[config.mk]
export PLATFORM = asap7
export DESIGN_NAME = cdc_stream_bridge
export DESIGN_NICKNAME = d
export VERILOG_FILES = /design/src/rtl/cdc_stream_pkg.sv /design/src/rtl/char_xform.sv /design/src/rtl/cdc_stream_bridge.sv
export SDC_FILE = /design/constraint.sdc
export NUM_CORES = 1
export LEC_CHECK = 0
export BUFFER_PORTS_ARGS = -buffer_cell BUFx4_ASAP7_75t_R
export CAP_MARGIN = 20
export CORE_UTILIZATION = 55
export CORNER = WC
export CTS_CLUSTER_DIAMETER = 10
export DETAILED_ROUTE_END_ITERATION = 6
export PLACE_DENSITY = 0.78
export RECOVER_POWER = 100
export SLEW_MARGIN = 20
export SYNTH_ARGS = -nofsm -noshare
export SYNTH_HDL_FRONTEND = slang
export SYNTH_HIERARCHICAL = 1
export SYNTH_MINIMUM_KEEP_SIZE = 0
export SYNTH_SLANG_ARGS = --single-unit
[constraint.sdc]
# times in ps, capacitances in fF
create_clock -name clk -period 550 [get_ports clk]
set_input_delay 82.5 -clock clk [delete_from_list [all_inputs] [get_ports clk]]
set_output_delay 82.5 -clock clk [all_outputs]
set_load 1 [all_outputs]
[src/rtl/cdc_stream_pkg.sv]
// Shared types and ASCII constants for the CDC byte-stream bridge.
package cdc_stream_pkg;

  typedef enum logic [1:0] {
    MODE_PASS  = 2'd0,
    MODE_UPPER = 2'd1,
    MODE_LOWER = 2'd2,
    MODE_SWAP  = 2'd3
  } mode_e;

  localparam logic [7:0] ASCII_LC_LO = 8'h61;
  localparam logic [7:0] ASCII_LC_HI = 8'h7A;
  localparam logic [7:0] ASCII_UC_LO = 8'h41;
  localparam logic [7:0] ASCII_UC_HI = 8'h5A;
  localparam logic [7:0] CASE_DELTA  = 8'h20;

endpackage

[src/rtl/char_xform.sv]
// Purely combinational character-case transform. Only byte-wide data is
// treated as ASCII; any other width passes straight through.
module char_xform
  import cdc_stream_pkg::*;
#(
  parameter int DATA_W = 8
) (
  input  logic [DATA_W-1:0] din,
  input  mode_e             mode,
  output logic [DATA_W-1:0] dout
);

  if (DATA_W == 8) begin : g_ascii
    logic is_lc_s;
    logic is_uc_s;

    // Classify the byte and apply the selected case mapping.
    always_comb begin
      is_lc_s = (din >= ASCII_LC_LO) && (din <= ASCII_LC_HI);
      is_uc_s = (din >= ASCII_UC_LO) && (din <= ASCII_UC_HI);
      dout    = din;
      case (mode)
        MODE_UPPER: begin
          if (is_lc_s) dout = din - CASE_DELTA;
          else         dout = din;
        end
        MODE_LOWER: begin
          if (is_uc_s) dout = din + CASE_DELTA;
          else         dout = din;
        end
        MODE_SWAP: begin
          if (is_lc_s)      dout = din - CASE_DELTA;
          else if (is_uc_s) dout = din + CASE_DELTA;
          else              dout = din;
        end
        default: dout = din;
      endcase
    end
  end else begin : g_pass
    logic [1:0] unused_mode_s;
    assign unused_mode_s = mode;
    assign dout          = din;
  end

endmodule

[src/rtl/cdc_stream_bridge.sv]
// Buffered byte-stream bridge between the CDC receive strobe and the
// send handshake: case transform, first-word-fall-through flop FIFO,
// sticky overflow and fill level. Define CDC_STREAM_BRIDGE_STATS_EN to
// build the drop counter and high-water mark; otherwise those ports read 0.
module cdc_stream_bridge
  import cdc_stream_pkg::*;
#(
  parameter int DATA_W = 8,
  parameter int DEPTH  = 16,
  parameter int MODE   = 1
) (
  input  logic                       clk,
  input  logic                       rstn,
  input  logic [DATA_W-1:0]          in_data,
  input  logic                       in_valid,
  output logic [DATA_W-1:0]          out_data,
  output logic                       out_valid,
  input  logic                       out_ready,
  input  logic [1:0]                 mode_sel,
  input  logic                       mode_we,
  output logic [$clog2(DEPTH):0]     level,
  output logic                       overflow,
  input  logic                       overflow_clr,
  output logic [15:0]                drop_cnt,
  output logic [$clog2(DEPTH):0]     hwm
);

  localparam int    AW       = $clog2(DEPTH);
  localparam int    LW       = AW + 1;
  localparam mode_e MODE_RST = mode_e'(MODE[1:0]);

  logic [DATA_W-1:0] mem_q [DEPTH];
  logic [LW-1:0]     wr_ptr_q, wr_ptr_d;
  logic [LW-1:0]     rd_ptr_q, rd_ptr_d;
  logic [LW-1:0]     level_q, level_d;
  mode_e             mode_q, mode_d;
  logic              overflow_q, overflow_d;
  logic [DATA_W-1:0] xform_s;
  logic              full_s, empty_s, pop_s, push_s, drop_s;

  char_xform #(.DATA_W(DATA_W)) u_xform (
    .din  (in_data),
    .mode (mode_q),
    .dout (xform_s)
  );

  assign full_s    = (level_q == LW'(DEPTH));
  assign empty_s   = (level_q == LW'(0));
  assign out_valid = !empty_s;
  assign pop_s     = out_valid && out_ready;
  assign push_s    = in_valid && (!full_s || pop_s);
  assign drop_s    = in_valid && full_s && !pop_s;
  assign level     = level_q;
  assign overflow  = overflow_q;

  // Present the head entry, forcing zero while the FIFO is empty.
  always_comb begin
    if (empty_s) out_data = '0;
    else         out_data = mem_q[rd_ptr_q[AW-1:0]];
  end

  // Next-state for pointers, occupancy, mode and sticky overflow.
  always_comb begin
    wr_ptr_d   = wr_ptr_q;
    rd_ptr_d   = rd_ptr_q;
    level_d    = level_q;
    mode_d     = mode_q;
    overflow_d = overflow_q;

    if (push_s) wr_ptr_d = wr_ptr_q + LW'(1);
    else        wr_ptr_d = wr_ptr_q;

    if (pop_s) rd_ptr_d = rd_ptr_q + LW'(1);
    else       rd_ptr_d = rd_ptr_q;

    if (push_s && !pop_s)      level_d = level_q + LW'(1);
    else if (pop_s && !push_s) level_d = level_q - LW'(1);
    else                       level_d = level_q;

    if (mode_we) mode_d = mode_e'(mode_sel);
    else         mode_d = mode_q;

    // A drop on the same edge as a clear keeps the flag set.
    if (drop_s)            overflow_d = 1'b1;
    else if (overflow_clr) overflow_d = 1'b0;
    else                   overflow_d = overflow_q;
  end

  // Control state registers with asynchronous reset.
  always_ff @(posedge clk or negedge rstn) begin
    if (!rstn) begin
      wr_ptr_q   <= '0;
      rd_ptr_q   <= '0;
      level_q    <= '0;
      mode_q     <= MODE_RST;
      overflow_q <= 1'b0;
    end else begin
      wr_ptr_q   <= wr_ptr_d;
      rd_ptr_q   <= rd_ptr_d;
      level_q    <= level_d;
      mode_q     <= mode_d;
      overflow_q <= overflow_d;
    end
  end

  // Storage array; contents are invisible once the pointers reset.
  always_ff @(posedge clk) begin
    if (push_s) mem_q[wr_ptr_q[AW-1:0]] <= xform_s;
  end

`ifdef CDC_STREAM_BRIDGE_STATS_EN
  logic [15:0]   drop_cnt_q, drop_cnt_d;
  logic [LW-1:0] hwm_q, hwm_d;

  // Saturating drop count and running maximum of the next occupancy.
  always_comb begin
    drop_cnt_d = drop_cnt_q;
    hwm_d      = hwm_q;
    if (drop_s && (drop_cnt_q != 16'hFFFF)) drop_cnt_d = drop_cnt_q + 16'd1;
    else                                    drop_cnt_d = drop_cnt_q;
    if (level_d > hwm_q) hwm_d = level_d;
    else                 hwm_d = hwm_q;
  end

  // Statistics registers, cleared only by reset.
  always_ff @(posedge clk or negedge rstn) begin
    if (!rstn) begin
      drop_cnt_q <= 16'd0;
      hwm_q      <= '0;
    end else begin
      drop_cnt_q <= drop_cnt_d;
      hwm_q      <= hwm_d;
    end
  end

  assign drop_cnt = drop_cnt_q;
  assign hwm      = hwm_q;
`else
  assign drop_cnt = 16'd0;
  assign hwm      = '0;
`endif

endmodule

**Yosys cells after proc, flatten, opt, wreduce, memory -nomap -nowiden**

Memory sizes are Yosys's and may differ from the RTL's.
Index checks and enable logic that the tools add are counted.

- Add/subtract/negate cells: 6
- Magnitude comparators: 4
- Equality and inequality tests: 4
- Muxes and demuxes: 11
- Reduce and logical (&&, ||, !) cells: 16

Operators with widths:

| operator | count |
|---|---|
| 8-bit 2-to-1 mux | 4 |
| 8-bit one-hot mux with 3 select lines | 1 |
| 8-bit by 7-bit greater-or-equal comparator with 1-bit output (second input constant) | 2 |
| 8-bit by 7-bit <= comparator with 1-bit output (second input constant) | 2 |
| 5-bit by 1-bit adder with 5-bit output (second input constant) | 3 |
| 5-bit 2-to-1 mux | 2 |
| 8-bit by 6-bit adder with 8-bit output (second input constant) | 1 |
| 1-bit logical AND | 8 |
| 8-bit by 6-bit subtractor with 8-bit output (second input constant) | 1 |
| 5-bit == test (second input constant) | 1 |
| 5-bit zero test | 1 |
| 5-bit by 1-bit subtractor with 5-bit output (second input constant) | 1 |
| 2-bit == test (second input constant) | 2 |
| 1-bit zero test | 4 |
| 1-bit 2-to-1 mux | 4 |
| 2-bit nonzero test | 2 |
| 2-bit by 1-bit == test with 1-bit output (second input constant) | 1 |
| 1-bit logical OR | 1 |

- Flip-flop bits (word level): 18
- RAM bits: 128
- Word-level logic and storage cells: 47
- Memories kept: 1

Memories:

| memory | depth | bits a word | rd ports | clocked after Yosys merged registers in | wr ports | RTL line | source |
|---|---|---|---|---|---|---|---|
| mem_q | 16 | 8 | 1 | 0 | 1 | cdc_stream_bridge.sv:32 | `logic [DATA_W-1:0] mem_q [DEPTH];` |

**Longest topological paths before layout**

Gate-level depths: netlist of run 1.

- Word-level depth: 9
- Depth in mapped cells: 10

**Modules after synthesis**

Netlist of run 1, hierarchy kept.

Modules (own cells, without submodules):

| module | instances | cells an instance | area an instance (µm²) | seq. area each (µm²) |
|---|---|---|---|---|
| cdc_stream_bridge | 1 | 754 | 99.800 | 43.390 |
| char_xform | 1 | 16 | 1.429 | 0.000 |

**Worst setup path before layout of run 1**

No wires, ideal clock.

- Kind: flip-flop to flip-flop
- From: register level_q[0], in the netlist level[0]
- To: register level_q[3], in the netlist level[3]
- Setup time: 34.3 ps
- Data arrival time: 519.4 ps
- Path slack: -3.7 ps
- Cell stages (with the launch flop): 11
- Period minus slack after synthesis: 553.7 ps
- Cell sequence: DFFASRHQNx1 -> AND4x2 -> NOR2x1 -> OAI21x1 -> INVx1 -> FAx1 -> FAx1 -> INVx1 -> OR2x2 -> OA21x2 -> XNOR2x2

- Longest elaborated chain between the ends: 8
- Elaborated cells on any way between the ends: 16

Ends and longest elaborated chain:

| what | RTL line | source |
|---|---|---|
| start, declared | cdc_stream_bridge.sv:35 | `logic [LW-1:0] level_q, level_d;` |
| start signal, assigned | cdc_stream_bridge.sv:100 | `level_q <= level_d;` |
| parallel branches: the longest is 8 deep, another holds 5-bit by 1-bit subtractor with 5-bit output | -- |  |

Several ways; the timed one is not identified. The select of a mux whose other input is x is not followed.
A chain may end at the register's enable or synchronous reset.

**Worst setup path after layout of run 1**

- From: register rd_ptr_q[0]
- To: output out_data[5]

- Longest elaborated chain between the ends: 2

Ends and longest elaborated chain:

| what | RTL line | source |
|---|---|---|
| start, declared | cdc_stream_bridge.sv:34 | `logic [LW-1:0] rd_ptr_q, rd_ptr_d;` |
| start signal, assigned | cdc_stream_bridge.sv:99 | `rd_ptr_q <= rd_ptr_d;` |
| memory 16 x 8 bit | -- |  |
| 8-bit 2-to-1 mux | cdc_stream_bridge.sv:58 | `if (empty_s) out_data = '0;` |
| end, declared | cdc_stream_bridge.sv:16 | `output logic [DATA_W-1:0] out_data,` |

Every way passes these cells.

==> results of run 1 <==
-- worst reg2reg max path, delay by kind of cell, from the launching register on --
| family | cells | stage delay, ps |
|---|---|---|
| buf+inv | 3 | 112 |
| fa+ha+maj | 2 | 119 |
| flops | 1 | 93 |
| xor+xnor | 1 | 43 |
| simple gates | 2 | 76 |
| compound gates | 2 | 60 |
-- report_power, final --
part / total, mW / switching (mW) / internal [mW]
logic: 0.711 / 0.300 / 0.411
clock network: 0.279 / 0.0947 / 0.184
registers: 0.568 / 0.0897 / 0.478
-- logic make-up (layout without fill, tap and decap cells) --
logic type	after synthesis	in the layout	synth area share [%]
AND/OR/NAND/NOR	261	261	23.6
AO/OA/AOI/OAI	247	247	23.6
flip-flops	144	144	42.9
buffers and inverters	106	132	8.15
XOR/XNOR	8	8	1.27
adder cells (fa/ha/maj)	2	2	0.403
other	2	37	0.0864
-- cells in the final DEF (no fill, tap or decap), drive strengths merged --
| cell type | n |
|---|---|
| DFFASRHQN | 16 |
| AOI211 | 2 |
| INV | 26 |
| AOI22 | 16 |
| OR2 | 3 |
| OA22 | 1 |
| TIEHI | 16 |
| XNOR2 | 7 |
| OR5 | 1 |
| NAND3 | 1 |
| DFFHQN | 128 |
| AO32 | 2 |
| XOR2 | 1 |
| TIELO | 21 |
| AND5 | 3 |
| AND3 | 16 |
| AND4 | 8 |
| OAI21 | 2 |
| OR4 | 1 |
| NOR2 | 145 |
| NAND2 | 6 |
| OR3 | 3 |
| AND2 | 74 |
| FA | 2 |
| AO21 | 202 |
| AOI21 | 2 |
| OA21 | 4 |
| AO22 | 16 |
| BUF | 106 |
-- flip-flops by register name, indices dropped and copies added (netlist names) --
name and flops:
level 5, mem_q 128, mode_q 2, overflow 1
rd_ptr_q 4, wr_ptr_q 4
-- final cells by class --
type | instances | share of cell area [%]
Multi-Input combinational cell | 518 | 43.9
Sequential cell | 144 | 38.3
Timing Repair Buffer | 77 | 7.19
Clock buffer | 29 | 5.42
Tap cell | 98 | 2.52
Tie cell | 37 | 1.43
Inverter | 23 | 0.953
Clock inverter | 3 | 0.219
-- metal layers --
layer	global-route usage, %	vias to the layer above	routed length [um]
M7	0	-	0
M6	0	0	0
M5	1.68	0	23
M4	3.41	30	222
M3	20.0	408	962
M2	23.8	3584	774
M1	-	2604	-
-- synthesized netlist by cell type, types with 4 or more instances --
| cell | number |
|---|---|
| DFFHQNx1 | 128 |
| AND4x1 | 7 |
| BUFx3 | 16 |
| AOI22x1 | 16 |
| AO21x1 | 191 |
| XNOR2x2 | 7 |
| NAND2x1 | 5 |
| AO21x2 | 11 |
| AND2x4 | 6 |
| OA21x2 | 4 |
| BUFx6f | 4 |
| AND3x1 | 15 |
| INVx1 | 22 |
| DFFASRHQNx1 | 16 |
| BUFx2 | 58 |
| AND2x2 | 68 |
| AO22x1 | 16 |
| NOR2x1 | 145 |
-- path summary, 6_finish.rpt --
kind	cells past startpoint	startpoint	end
max in group asynchronous	3	rstn	mode_q[0]
hold reg to reg	2	overflow	overflow
setup reg to reg	10	level[1]	level[3]
setup / recovery	8	rd_ptr_q[0]	out_data[5]
hold / removal	3	in_valid	wr_ptr_q[0]
min in group asynchronous	3	rstn	mode_q[1]
-- timing repair --
item	CTS	global route
endpoints found under the hold margin	19	0
setup buffers	12	4
pin swaps	3	5
hold buffers	7	0
setup endpoints to repair	8	9
cloned	3	1
resized for setup	42	11
==> impl_metrics.tcl, run 1 <==
set metrics [dict create \
    ir_worst_vdd_mv 3.65 \
    r2r_slack_ps 13 \
    num_rows 49 \
    crit_slowest_cell "DFFASRHQNx1" \
    overflow 0 \
    drt.antenna.violating_nets 0 \
    core_um2 179 \
    worst-path-buf-inv 3 \
    start_util_pct 56.7 \
    fin_crit_ps 592 \
    ys_warn_count 33 \
    hold_path.class "primary input to flip-flop" \
    hpwl_um 1270 \
    synth.top_cell.area_share_pct 36.9 \
    wl_per_cell_um 2.13 \
    rsz0062_at_grt "true" \
    fin_util_pct 63.4 \
    finalCritPeriodShare_pct 108 \
    cts_made_buffers 17 \
    synth_cells 770 \
    grtUsageTotal_pct 10.0 \
    drv_cap 0 \
    crit_chain "BUFx6f -> BUFx6f -> AND2x2 -> AO21x1 -> AO22x2 -> NOR2x1 -> AO21x1 -> BUFx4" \
    viasPerCell 7.13 \
    yosysSeqAreaShare_pct 42.9 \
    setup_tns_ps -309 \
    die_h_um 15.6 \
    preCtsSetupSlack_ps 20.6 \
    routed_wl_um 1980 \
    grt_pass1_wl_um 3110 \
    drt_iter0_drc 174 \
    cp.required_ps 468 \
    layoutNonFillerInstCount 929 \
    dp.cells 870 \
    route.detailed.drc 0 \
    p_total_mw 1.56 \
    portBuffers 30 \
    numClockSinks 144 \
    violations "negative setup slack" \
    die_area_um2 242 \
    nets 836 \
    holdWs_ps 18.7 \
    multi_input_comb_area_um2 49.7 \
    crit_arrival_ps 510 \
    synth.distinct_cells 40 \
    final.fill_count 863 \
    place_area_um2 103 \
    crit_type "flip-flop to output pin" \
    die_w_um 15.6 \
    num_vias 6626 \
    ff_latch_area_um2 43.4 \
    fmax_mhz 1690 \
    path_clk_slew_ps 23 \
    crit_path_max_fanout 7 \
    clk_latency_ps 125 \
    start_kind "flip-flop" \
    cp-end-kind "output pin" \
    ctsLongestPathBuffers 2 \
    critical_path.max_stage_delay_ps 101 \
    ios 52 \
    syn_area_um2 101 \
    h-tree-depth 4 \
    setup_viol 8 \
    power_density_mw_per_mm2 13800 \
    area_growth_pct 11.8 \
    first_global_vias 6163 \
    setup_ws_ps -42.2 \
    power_leakage_nw 1240 \
    grt_max_degree 23 \
    final-hold-violation-count 0 \
    drt_pass1_iterations 4 \
    drive_gt1_share_pct 26.7 \
    outcome "complete, but fails checks" \
    yosys-top-cells-area "DFFHQNx1 37%, AO21x1 17%, NOR2x1 13%, DFFASRHQNx1 6.0%, AND2x2 5.9%" \
    async_flop_share_pct 11.1 \
    antenna_cells 0 \
    cts_tree "done" \
    worstMarginPinSlew_ps 128 \
    synth_flop_cell "DFFHQNx1" \
    synth-seq-cells 144 \
    slew_viol_final 0 \
    yosysTopAreaCell "DFFHQNx1" \
    synth.avg_cell_area_um2 0.131 \
    cp_top_family "buffers and inverters" \
    relSlewSlack_pct 60.0 \
    gp_congestion 0.570 \
    finClkSkew_ps 8.72 \
    final_area_um2 113 \
    root_buffer "BUFx4" \
]
No activity file was read; power rests on OpenSTA's default activity.
==> run 2: changes to the inputs <==
CTS_BUF_LIST = BUFx8_ASAP7_75t_R   (was default)
MAX_ROUTING_LAYER = M5   (was default)
==> run 2 against run 1 <==
Effect of this change:
- the run still ends with negative setup slack unresolved
- clock-buffer cell count is 11 lower
- combinational power is 4.2% lower
- global-route usage is 2.7 points higher
==> impl_metrics.tcl, run 2 (synthesis results as in run 1) <==
set metrics [dict create \
    drt_iter0_drc 174 \
    layout_commonest_cell "AO21x1" \
    start_kind "flip-flop" \
    die_w_um 15.6 \
    clk_latency_ps 91 \
    ctsLongestPathBuffers 2 \
    outcome "complete, but fails checks" \
    hold_path.class "primary input to asynchronous set/reset pin" \
    drive_gt1_share_pct 24.8 \
    viasPerCell 7.18 \
    crit_path_max_fanout 10 \
    die_h_um 15.6 \
    multi_input_comb_area_um2 49.0 \
    final-hold-violation-count 0 \
    ios 52 \
    root_buffer "BUFx8" \
    fmax_mhz 1770 \
    finClkSkew_ps 6.19 \
    p_total_mw 1.43 \
    preCtsSetupSlack_ps 16.9 \
    num_vias 6576 \
    crit_arrival_ps 481 \
    relSlewSlack_pct 30.1 \
    finalCritPeriodShare_pct 103 \
    slew_viol_final 0 \
    route.detailed.drc 0 \
    power_leakage_nw 1140 \
    grt_max_degree 33 \
    cts_tree "done" \
    ir_worst_vdd_mv 3.67 \
    path_clk_slew_ps 24 \
    first_global_vias 6012 \
    drv_cap 0 \
    h-tree-depth 4 \
    fin_crit_ps 564 \
    die_area_um2 242 \
    path_depth 8 \
    final.fill_count 885 \
    crit_type "flip-flop to output pin" \
    grt_pass1_wl_um 3010 \
    ff_latch_area_um2 43.4 \
    drt.antenna.violating_nets 0 \
    nets 824 \
    num_rows 49 \
    cp.required_ps 468 \
    crit_chain "BUFx6f -> INVx4 -> BUFx6f -> AO21x1 -> AO22x1 -> NOR2x1 -> AO32x1 -> BUFx4" \
    worstMarginPinSlew_ps 224 \
    overflow 0 \
    start_util_pct 56.7 \
    wl_per_cell_um 2.12 \
    critical_path.max_stage_delay_ps 98 \
    setup_ws_ps -13.9 \
    crit_slowest_cell "DFFASRHQNx1" \
    rsz0062_at_grt "true" \
    final_cell_mix "191 x AO21x1, 144 x NOR2x1, 128 x DFFHQNx1, 73 x AND2x2, 26 x BUFx4" \
    power_density_mw_per_mm2 13200 \
    worst-path-buf-inv 4 \
    portBuffers 30 \
    area_growth_pct 7.50 \
    drt_pass1_iterations 4 \
    routed_wl_um 1950 \
    worstRegToRegCells 11 \
    cp_top_family "buffers and inverters" \
    cts_made_buffers 17 \
    gp_congestion 0.609 \
    largest_reg_flops 128 \
    hpwl_um 1280 \
    cp-end-kind "output pin" \
    setup_viol 8 \
    core_um2 179 \
    crit_top_cell "BUFx6f" \
    grtUsageTotal_pct 12.7 \
    antenna_cells 0 \
    numClockSinks 144 \
    violations "negative setup slack" \
]
[run 2: cell count changes in the layout (fill, tap and decap cells not counted), sizes merged]
cell  previous run  this run
BUF            106        83
INV             26        36
[run 2: routing by layer]
| metal | GRT usage [%] | vias to the layer above | wire length (um) | part of all wire (%) |
|---|---|---|---|---|
| M7 | - | - | 0 | 0 |
| M3 | 19.3 | 375 | 940 | 48 |
| M2 | 23.2 | 3588 | 773 | 40 |
| M6 | - | 0 | 0 | 0 |
| M4 | 3.10 | 34 | 203 | 10 |
| M1 | - | 2579 | - | - |
| M5 | 2.02 | 0 | 27 | 1.4 |
[run 2: worst paths after layout]
path	start	to	slack, ps
max in group asynchronous	rstn	mode_q[0]	456
min in group clk	mode_sel[1]	mode_q[1]	33
worst max-delay path	rd_ptr_q[0]	out_data[6]	-14
worst max register to register	level[1]	level[3]	8
worst min-delay path	rstn	level[2]	27
worst min register to register	mem_q[10][3]	mem_q[10][3]	105
[run 2: area by class of cell]
class	instances	share of cell area, %
tie cells	37	1.49
clock inverters	13	0.831
inverters	23	0.991
flip-flops and latches	144	39.9
clock buffers	18	2.89
well taps	98	2.63
repair buffers	65	6.23
multi-input cells	518	45.1
[run 2: report_power, final]
| group | switching, mW | total (mW) | internal [mW] |
|---|---|---|---|
| sequential | 0.0903 | 0.569 | 0.478 |
| clock | 0.0906 | 0.183 | 0.0928 |
| combinational | 0.287 | 0.681 | 0.393 |
[run 2: worst register-to-register path, stage delays in order, from the launching register on]
cell	delay (ps)
DFFASRHQNx1	93
BUFx2	41
AND4x1	61
NOR2x1	26
OAI21x1	25
INVx1	24
FAx1	67
FAx1	55
INVx1	22
OR2x2	32
OA21x2	33
XNOR2x2	34
[run 2: repair_timing]
| item | 4_1_cts | 5_1_grt |
|---|---|---|
| endpoints found under the hold margin | 15 | 0 |
| setup buffers | 7 | 5 |
| endpoints found under the setup margin | 8 | 9 |
| resized for setup | 28 | 11 |
| pin swaps | 0 | 4 |
| hold buffers | 1 | 0 |
| cloned | 0 | 2 |
[run 2: stage by stage]
step	cell area, um^2	hold slack [ps]	std cells	utilization (%)	TNS [ps]
detailed placement	103	97.7	870	57.7	0
finish	109	27.4	916	60.9	-54.9
global route	109	26.2	916	60.9	-191
global placement	103	96.8	870	57.7	0
CTS	109	19.0	909	60.9	-7.00
floorplan	103	39.7	805	-	0
==> run 3: changes to the inputs <==
CORE_UTILIZATION = 56   (was 55)
PLACE_DENSITY = 0.79   (was 0.78)
==> run 3 against run 2 <==
Effect of this change:
- the run still ends with negative setup slack unresolved
- clock-buffer cell count rose by 2
- die area decreased by 1.6%
- critical endpoint unchanged
- highest routed layer unchanged
- clock skew grew 1.2 ps
- power is 1.5% higher
- via count decreased by 0.65%
- cell count decreased by 0.22%
- global-route usage rose by 0.45 points
==> impl_metrics.tcl, run 3 (synthesis results as in run 1) <==
set metrics [dict create \
    grt_max_degree 19 \
    slew_viol_final 0 \
    routed_wl_um 1960 \
    fin_util_pct 61.8 \
    fin_crit_ps 563 \
    start_util_pct 57.1 \
    grtUsageTotal_pct 13.2 \
    num_vias 6533 \
    largest_reg_flops 128 \
    crit_chain "BUFx6f -> BUFx10 -> AND2x2 -> AO21x1 -> AO22x1 -> NOR2x1 -> AO32x1 -> BUFx4f" \
    final_cell_mix "191 x AO21x1, 144 x NOR2x1, 128 x DFFHQNx1, 72 x AND2x2, 24 x BUFx4" \
    crit_path_max_fanout 8 \
    drive_gt1_share_pct 24.8 \
    num_rows 49 \
    drt_pass1_iterations 6 \
    root_buffer "BUFx8" \
    die_w_um 15.4 \
    grt_pass1_wl_um 3100 \
    route.m3.wl_um 937 \
    crit_arrival_ps 480 \
    h-tree-depth 4 \
    path_clk_slew_ps 26 \
    hold_path.class "primary input to asynchronous set/reset pin" \
    first_global_vias 6151 \
    relSlewSlack_pct 28.9 \
    clk_latency_ps 91 \
    setup_viol 8 \
    numClockSinks 144 \
    cts_tree "done" \
    route.m4.wl_um 229 \
    holdWs_ps 25.4 \
    antenna_cells 0 \
    crit_type "flip-flop to output pin" \
    setup_ws_ps -12.8 \
    violations "negative setup slack" \
    m2_length_um 764 \
    setup_tns_ps -78.8 \
    final.fill_count 867 \
    critical_path.max_stage_delay_ps 101 \
    overflow 0 \
    ctsLongestPathBuffers 2 \
    cp.required_ps 468 \
    portBuffers 30 \
    viasPerCell 7.15 \
    hpwl_um 1250 \
    ir_worst_vdd_mv 3.93 \
    core_um2 177 \
    start_kind "flip-flop" \
    reg2reg_to "mem_q[14][7]" \
    area_growth_pct 8.14 \
    route.detailed.drc 0 \
    die_h_um 15.4 \
    final-hold-violation-count 0 \
    finalCritPeriodShare_pct 102 \
    cts_made_buffers 17 \
    nets 821 \
    worstRegToRegCells 7 \
    cp-end-kind "output pin" \
    ios 52 \
    fmax_mhz 1780 \
    drt_iter0_drc 167 \
    drv_cap 0 \
    die_area_um2 239 \
    crit_slowest_cell "DFFASRHQNx1" \
    worstMarginPinSlew_ps 228 \
    r2r_slack_ps 17 \
    power_density_mw_per_mm2 13300 \
    outcome "complete, but fails checks" \
    gp_congestion 0.612 \
    power_leakage_nw 1160 \
    rsz0062_at_grt "true" \
    wl_per_cell_um 2.15 \
    layout_commonest_cell "AO21x1" \
    r2r_start "level[2]" \
    finClkSkew_ps 7.39 \
    drt.antenna.violating_nets 0 \
]
-- run 3: what timing repair did --
item,CTS,global route
resized for setup,39,6
cloned,4,1
hold buffers,1,0
hold endpoints to repair,12,0
endpoints found under the setup margin,8,9
setup buffers,6,1
pin swaps,1,6
-- run 3: worst max-delay path by stage --
stage           startpoint     endpoint  depth (start not counted)
2_1_floorplan     level[0]     level[3]                         10
3_3_place_gp      level[1]     level[3]                         10
3_5_place_dp      level[1]     level[3]                         10
4_1_cts        rd_ptr_q[0]  out_data[2]                          8
5_1_grt        rd_ptr_q[0]  out_data[0]                          8
6_report       rd_ptr_q[0]  out_data[6]                          8
-- run 3: power breakdown --
group	internal, mW	total (mW)	leakage, nW	switching [mW]
registers	0.478	0.568	438	0.0895
clock network	0.102	0.191	77.7	0.0890
logic	0.402	0.697	648	0.294
-- run 3: critical path: cells and delay by family, from the launching register on --
family	cells	cell delay, ps
compound gates	3	118
buf+inv	3	119
flops	1	101
simple gates	2	50
-- run 3: cell type report --
cell class,instances,area (um^2),area share [%]
Clock buffer,20,3.50,3.20
Clock inverter,12,0.831,0.759
Inverter,23,1.12,1.03
Multi-Input combinational cell,518,48.9,44.7
Sequential cell,144,43.4,39.6
Tap cell,98,2.86,2.61
Tie cell,37,1.62,1.48
Timing Repair Buffer,62,7.22,6.59
-- run 3: routing by layer --
layer | share of wire (%) | track usage, % | vias to the layer above
M7 | 0 | - | -
M5 | 1.6 | 2.03 | 0
M2 | 39 | 24.8 | 3534
M4 | 12 | 2.84 | 38
M6 | 0 | - | 0
M3 | 48 | 19.7 | 387
M1 | - | - | 2574
-- run 3: through the flow --
stage	setup slack (ps)	power, mW	instances	cell area (um^2)
floorplan	0.351	1.12	805	103
global placement	35.5	1.21	869	103
detailed placement	23.3	1.22	869	103
CTS	-8.87	1.45	912	110
global route	-27.1	1.50	914	109
finish	-12.8	1.46	914	109
